### src/rtl/mul_pkg.sv
// Shared sizing helpers for the carry-save multiplier: tree depth, stage count
// and pipeline latency derived from operand width and register spacing.
package mul_pkg;

  localparam int DEF_WIDTH = 24;
  localparam int DEF_LPS   = 2;

  function automatic int ceil_div(input int num, input int den);
    return (num + den - 1) / den;
  endfunction

  // Row count left after applying 'levels' 3:2 levels to 'rows' rows.
  function automatic int rows_after(input int rows, input int levels);
    int n;
    n = rows;
    for (int l = 0; l < levels; l++) begin
      if (n > 2) n = 2 * (n / 3) + (n % 3);
    end
    return n;
  endfunction

  function automatic int num_levels(input int rows);
    int n;
    int lv;
    n  = rows;
    lv = 0;
    while (n > 2) begin
      n  = 2 * (n / 3) + (n % 3);
      lv = lv + 1;
    end
    return lv;
  endfunction

  // WIDTH partial-product rows plus one Baugh-Wooley correction row.
  function automatic int latency(input int width, input int lps);
    return ceil_div(num_levels(width + 1), lps) + 2;
  endfunction

  localparam int PROD_W  = 2 * DEF_WIDTH;
  localparam int LATENCY = latency(DEF_WIDTH, DEF_LPS);

endpackage

### src/rtl/csa_row.sv
// One row of 3:2 compressors; carry is pre-shifted left by one bit and the
// carry out of the top bit is dropped (it cancels modulo 2^N).
module csa_row #(
  parameter int N = 48
) (
  input  logic [N-1:0] a,
  input  logic [N-1:0] b,
  input  logic [N-1:0] c,
  output logic [N-1:0] sum,
  output logic [N-1:0] carry
);

  always_comb begin
    sum   = a ^ b ^ c;
    carry = '0;
    for (int i = 1; i < N; i++) begin
      carry[i] = (a[i-1] & b[i-1]) | (a[i-1] & c[i-1]) | (b[i-1] & c[i-1]);
    end
  end

endmodule

### src/rtl/mul_csa_pipe.sv
// Pipelined WIDTH x WIDTH multiplier: Baugh-Wooley partial products, 3:2 CSA
// tree registered every LEVELS_PER_STAGE levels, final carry-propagate add.
module mul_csa_pipe
  import mul_pkg::*;
#(
  parameter int WIDTH            = DEF_WIDTH,
  parameter int LEVELS_PER_STAGE = DEF_LPS,
  parameter int TAG_W            = 4
) (
  input  logic               clk,
  input  logic               rst,
  input  logic               in_valid,
  output logic               in_ready,
  input  logic [WIDTH-1:0]   in_a,
  input  logic [WIDTH-1:0]   in_b,
  input  logic               in_signed,
  input  logic [TAG_W-1:0]   in_tag,
  output logic               out_valid,
  input  logic               out_ready,
  output logic [2*WIDTH-1:0] out_product,
  output logic [TAG_W-1:0]   out_tag
);

  localparam int PW   = 2 * WIDTH;
  localparam int ROWS = WIDTH + 1;
  localparam int NL   = num_levels(ROWS);
  localparam int NS   = ceil_div(NL, LEVELS_PER_STAGE);

  logic             en;
  logic [WIDTH-1:0] a_q, a_d, b_q, b_d;
  logic             sgn_q, sgn_d;
  logic [NS:0]      vld_q, vld_d;
  logic [TAG_W-1:0] tag_q [NS+1];
  logic [TAG_W-1:0] tag_d [NS+1];
  logic             out_valid_q, out_valid_d;
  logic [PW-1:0]    out_product_q, out_product_d;
  logic [TAG_W-1:0] out_tag_q, out_tag_d;
  logic [PW-1:0]    pp [ROWS];
  logic [PW-1:0]    final_sum;

  assign en       = out_ready | ~out_valid_q;
  assign in_ready = en;

  always_comb begin
    a_d   = a_q;
    b_d   = b_q;
    sgn_d = sgn_q;
    vld_d = vld_q;
    tag_d = tag_q;
    if (en) begin
      a_d      = in_a;
      b_d      = in_b;
      sgn_d    = in_signed;
      vld_d    = {vld_q[NS-1:0], in_valid};
      tag_d[0] = in_tag;
      for (int k = 1; k <= NS; k++) tag_d[k] = tag_q[k-1];
    end
  end

  // Signed mode inverts the cross terms with exactly one MSB operand bit and
  // adds 1 at bits WIDTH and 2*WIDTH-1 through the extra correction row.
  always_comb begin
    for (int i = 0; i < WIDTH; i++) begin
      pp[i] = '0;
      for (int j = 0; j < WIDTH; j++) begin
        pp[i][i+j] = (a_q[j] & b_q[i]) ^ (sgn_q & ((i == WIDTH-1) != (j == WIDTH-1)));
      end
    end
    pp[WIDTH]          = '0;
    pp[WIDTH][WIDTH]   = sgn_q;
    pp[WIDTH][PW-1]    = sgn_q;
  end

  for (genvar l = 0; l < NL; l++) begin : g_lvl
    localparam int NI = rows_after(ROWS, l);
    localparam int NG = NI / 3;
    localparam int NO = rows_after(ROWS, l + 1);

    logic [PW-1:0] src [NI];
    logic [PW-1:0] dst [NO];

    if (l == 0) begin : g_src
      assign src = pp;
    end else if ((l % LEVELS_PER_STAGE) == 0) begin : g_src
      assign src = g_lvl[l-1].g_reg.rows_q;
    end else begin : g_src
      assign src = g_lvl[l-1].dst;
    end

    for (genvar g = 0; g < NG; g++) begin : g_csa
      csa_row #(.N(PW)) u_csa (
        .a    (src[3*g]),
        .b    (src[3*g+1]),
        .c    (src[3*g+2]),
        .sum  (dst[2*g]),
        .carry(dst[2*g+1])
      );
    end

    for (genvar r = 0; r < NI - 3*NG; r++) begin : g_pass
      assign dst[2*NG+r] = src[3*NG+r];
    end

    if ((((l + 1) % LEVELS_PER_STAGE) == 0) || (l + 1 == NL)) begin : g_reg
      logic [PW-1:0] rows_d [NO];
      logic [PW-1:0] rows_q [NO];

      always_comb begin
        rows_d = dst;
        if (!en) rows_d = rows_q;
      end

      always_ff @(posedge clk) begin
        rows_q <= rows_d;
      end
    end
  end

  assign final_sum = g_lvl[NL-1].g_reg.rows_q[0] + g_lvl[NL-1].g_reg.rows_q[1];

  // Result registers load only on valid slots so bubbles never disturb them.
  always_comb begin
    out_valid_d   = out_valid_q;
    out_product_d = out_product_q;
    out_tag_d     = out_tag_q;
    if (en) begin
      out_valid_d = vld_q[NS];
      if (vld_q[NS]) begin
        out_product_d = final_sum;
        out_tag_d     = tag_q[NS];
      end
    end
  end

  always_ff @(posedge clk) begin
    if (rst) begin
      vld_q         <= '0;
      out_valid_q   <= 1'b0;
      out_product_q <= '0;
      out_tag_q     <= '0;
    end else begin
      vld_q         <= vld_d;
      out_valid_q   <= out_valid_d;
      out_product_q <= out_product_d;
      out_tag_q     <= out_tag_d;
    end
  end

  always_ff @(posedge clk) begin
    a_q   <= a_d;
    b_q   <= b_d;
    sgn_q <= sgn_d;
    tag_q <= tag_d;
  end

  assign out_valid   = out_valid_q;
  assign out_product = out_product_q;
  assign out_tag     = out_tag_q;

endmodule

### config.mk
export PLATFORM = asap7
export DESIGN_NAME = mul_csa_pipe
export DESIGN_NICKNAME = d
export VERILOG_FILES = /design/src/rtl/mul_pkg.sv /design/src/rtl/csa_row.sv /design/src/rtl/mul_csa_pipe.sv
export SDC_FILE = /design/constraint.sdc
export NUM_CORES = 2
export LEC_CHECK = 0
export BUFFER_PORTS_ARGS = -buffer_cell BUFx2_ASAP7_75t_R
export CAP_MARGIN = 20
export CELL_PAD_IN_SITES_DETAIL_PLACEMENT = 0
export CELL_PAD_IN_SITES_GLOBAL_PLACEMENT = 1
export CORE_MARGIN = 0.75
export CORE_UTILIZATION = 50
export CORNER = TC
export DETAILED_ROUTE_END_ITERATION = 6
export PLACE_DENSITY = 0.83
export SLEW_MARGIN = 20
export SYNTH_ARGS = -nofsm -noshare
export SYNTH_HDL_FRONTEND = slang
export SYNTH_SLANG_ARGS = --single-unit
### constraint.sdc
# times in ps, capacitances in fF
create_clock -name clk -period 445 [get_ports clk]
set_clock_uncertainty 10 [all_clocks]
set_input_delay 44.5 -clock clk [delete_from_list [all_inputs] [get_ports clk]]
set_output_delay 44.5 -clock clk [all_outputs]
set_load 2 [all_outputs]
==> flow_summary_export.csv <==
group,metric,value,unit
run_status,status,"finished with violations",
run_status,violations_in_the_final_reports,"max-slew violations, negative setup slack",
synth,synthesis.area_per_instance,0.134,µm²
pwr,cellLeakagePower,592,nW
timing,tightestPinTransition,350,ps
synth,synth_largest_area_cell,"DFFHQNx1",
worst_setup_path,reg2reg_slack,-33,ps
die,placement_rows,135,
synth,synth-seq-area-share,0.349,
synth,synth.top_cell.area_share,0.349,
die,die_area,0.00145,mm²
synth,netlist_area,669,µm²
final_layout,nFillCells,6596,
synth,syn-num-nets,5525,
synth,synth.area.top_cells,"DFFHQNx1 (35%), FAx1 (14%), NOR2x1 (5.7%)",
hold_path,min_path_cells,6,
synth,ys_async_sr_fraction,0,
placement,portBuffers,110,
timing,fin_crit,478,ps
worst_setup_path,critPathBufInv,5,
worst_setup_path,critical_path.top_delay_family,"buffers and inverters",
worst_setup_path,crit_cells,8,
cts,cts.clk_slew.worst_paths,22,ps
worst_setup_path,critPathCaptureType,"flip-flop",
timing,setup_slack,-33.1,ps
timing,fmax,2.09,GHz
cts,h-tree-depth,2,
final_layout,drive_above_1_share,0.353,
detailed_routing,route.detailed.wl_per_inst,2.26,µm
synth,yosys.cell_types.count,44,
timing,final_hold_viol_count,0,
die,top_level_ports,111,
final_layout,layout-area-overhead-vs-synth,6.73,%
detailed_routing,drc,0,
synth,yosys_most_used_dff,"DFFHQNx1",
cts,cts_max_path_bufs,3,
detailed_routing,routed_vias,39700,
placement,numPlacedInstances,5197,
grt,gr-usage-all-layers,0.104,
final_layout,n_antenna_cell,0,
timing,final_max_slew_viol_count,33,
worst_setup_path,cp_cell_sequence,"NOR2x2 > BUFx6f > BUFx24 > BUFx24 > BUFx16f > AND2x2 > AO21x1 > BUFx2",
timing,setup_viol_count_final,63,
detailed_routing,via_per_inst,7.20,
pwr,post-layout-total-power,0.0104,W
final_layout,layout_net_count,5672,
grt,grt_pass1_vias,36700,
pwr,ir_worst_vdd,5.44,mV
worst_setup_path,crit_fanout,114,
detailed_routing,detail-route-antenna-nets,0,
grt,grt_pass1_wl,19700,µm
timing,max_slew_margin,-0.0930,
grt,grt_max_degree,287,
die,horizontal_die_dimension,38.1,µm
detailed_routing,totalWireLength,12500,µm
worst_setup_path,worst-r2r-cell-count,8,
pwr,power_density,14500,mW/mm²
cts,cts_tree,"done",
cts,tritoncts.num_buffers,46,
final_layout,final-instance-count-excl-fill,5517,
worst_setup_path,largest_stage_delay_on_the_critical_path,83,ps
synth,ys_seq_elements,800,
worst_setup_path,setup.worst_path.start_class,"flip-flop",
die,start_util,0.502,
cts,clk_latency,112,ps
die,die_h,38.1,µm
cts,tritoncts_num_sinks,800,
placement,gpl.final_weighted_congestion,0.559,
hold_path,hold_path_class,"input port to flip-flop",
placement,preCtsSetupSlack,39.6,ps
worst_setup_path,critical-path-top-cell-by-count,"BUFx24",
placement,place.detailed.hpwl,8900,µm
detailed_routing,drt_iter0_drc,1065,
worst_setup_path,critical_path_required,531,ps
detailed_routing,drt_pass1_iterations,4,
worst_setup_path,worst_path_max_delay_cell,"BUFx16f",
synth,syn_inst,4994,
worst_setup_path,crit_arrival,565,ps
synth,synth-warning-count,1,
grt,grt-ovfl-total,0,
synth,yosys-top-cells-count,"DFFHQNx1 (800), INVx1 (541), FAx1 (474)",
cts,root_buffer,"BUFx8",
die,core_region_area,0.00133,mm²
synth,synthMostInstantiatedCell,"DFFHQNx1",
timing,period_share,1.07,
worst_setup_path,timing.setup.critical_path_class,"flip-flop to flip-flop",
job,maxCapViolations,0,
-- state kept, by name (all words and copies together), names as in the netlist --
| register | cells |
|---|---|
| tag_q | 20 |
| b_q | 24 |
| a_q | 24 |
| vld_q | 5 |
| out_product | 48 |
| out_valid | 1 |
| sgn_q | 1 |
| out_tag | 4 |
| g_lvl.g_reg.rows_q | 673 |
-- stage by stage --
step	hold slack (ps)	instance area [µm²]	setup TNS, ps	utilization
3_5_place_dp	41.7	674	0	0.506
5_1_grt	3.27	714	-867	0.536
3_3_place_gp	41.3	674	0	0.506
4_1_cts	0.395	711	0	0.534
6_report	8.48	714	-906	0.536
2_1_floorplan	40.2	669	0	-
-- cell type report --
type,count,area [µm²],area share
inverter,541,23.7,0.0332
clock buffer,66,17.9,0.0251
clock inverter,20,3.05,0.00427
tap,338,9.86,0.0138
multi-input combinational,3307,386,0.541
sequential,800,233,0.327
timing repair buffer,445,39.5,0.0553
-- routing by layer --
layer  global-route usage  up-vias  wire length, µm
M1                      -    14800                -
M2                  0.280    23000             5350
M3                  0.201     1710             5890
M4                 0.0183      150             1060
M5                 0.0120        3              175
M6                      0        2                1
M7                      0        -                0
-- cells by family after synthesis --
group                    synth area share
adder cells (fa/ha/maj)             0.155
AO/OA/AOI/OAI                       0.151
XOR/XNOR                           0.0651
flip-flops                          0.349
buffers and inverters              0.0734
AND/OR/NAND/NOR                     0.207
-- cells in the final DEF (no fill, tap or decap), drive strengths merged --
cell,count
AO22,7
AOI21,271
OR3,93
AOI211,5
AND3,43
OAI22,7
OA211,49
AO32,3
OA221,1
OA22,8
AO21,278
XOR2,115
MAJ,54
AO211,4
AO31,1
NAND2,246
AND4,15
AOI22,2
OA21,195
NOR2,437
AND5,1
OAI21,99
OA222,3
NAND3,2
AO221,2
OA31,2
OR5,3
XNOR2,156
OR2,327
DFFHQN,800
CKINVDC,4
FA,474
AOI221,2
INV,557
BUF,511
OR4,24
AND2,378
-- path summary, 6_finish.rpt --
| kind | startpoint | endpoint |
|---|---|---|
| setup / recovery | out_valid$_SDFFE_PP0P_ | b_q[14]$_DFFE_PP_ |
| hold / removal | in_a[10] | a_q[10]$_DFFE_PP_ |
| setup reg to reg | out_valid$_SDFFE_PP0P_ | b_q[14]$_DFFE_PP_ |
| hold reg to reg | g_lvl[1].g_reg.rows_q[118]$_DFFE_PP_ | g_lvl[3].g_reg.rows_q[70]$_DFFE_PP_ |
-- power by group --
part | switching [W] | total [W] | internal (W)
combinational | 0.00237 | 0.00479 | 0.00242
clock | 0.000811 | 0.00169 | 0.000880
sequential | 0.000505 | 0.00387 | 0.00336
-- what timing repair did --
action | in CTS | in global routing
hold buffers | 223 | 0
endpoints found under the hold margin | 69 | 0
gates cloned | 0 | 6
setup buffers | 1 | 2
setup endpoints to repair | 1 | 102
pin swaps | 1 | 0
resized for setup | 1 | 7
-- worst min-delay path, delay by kind of cell --
kind	cells	cell delay (ps)
buffers and inverters	5	83
AO/OA/AOI/OAI	1	19
Power figures use the tool's default switching activity.
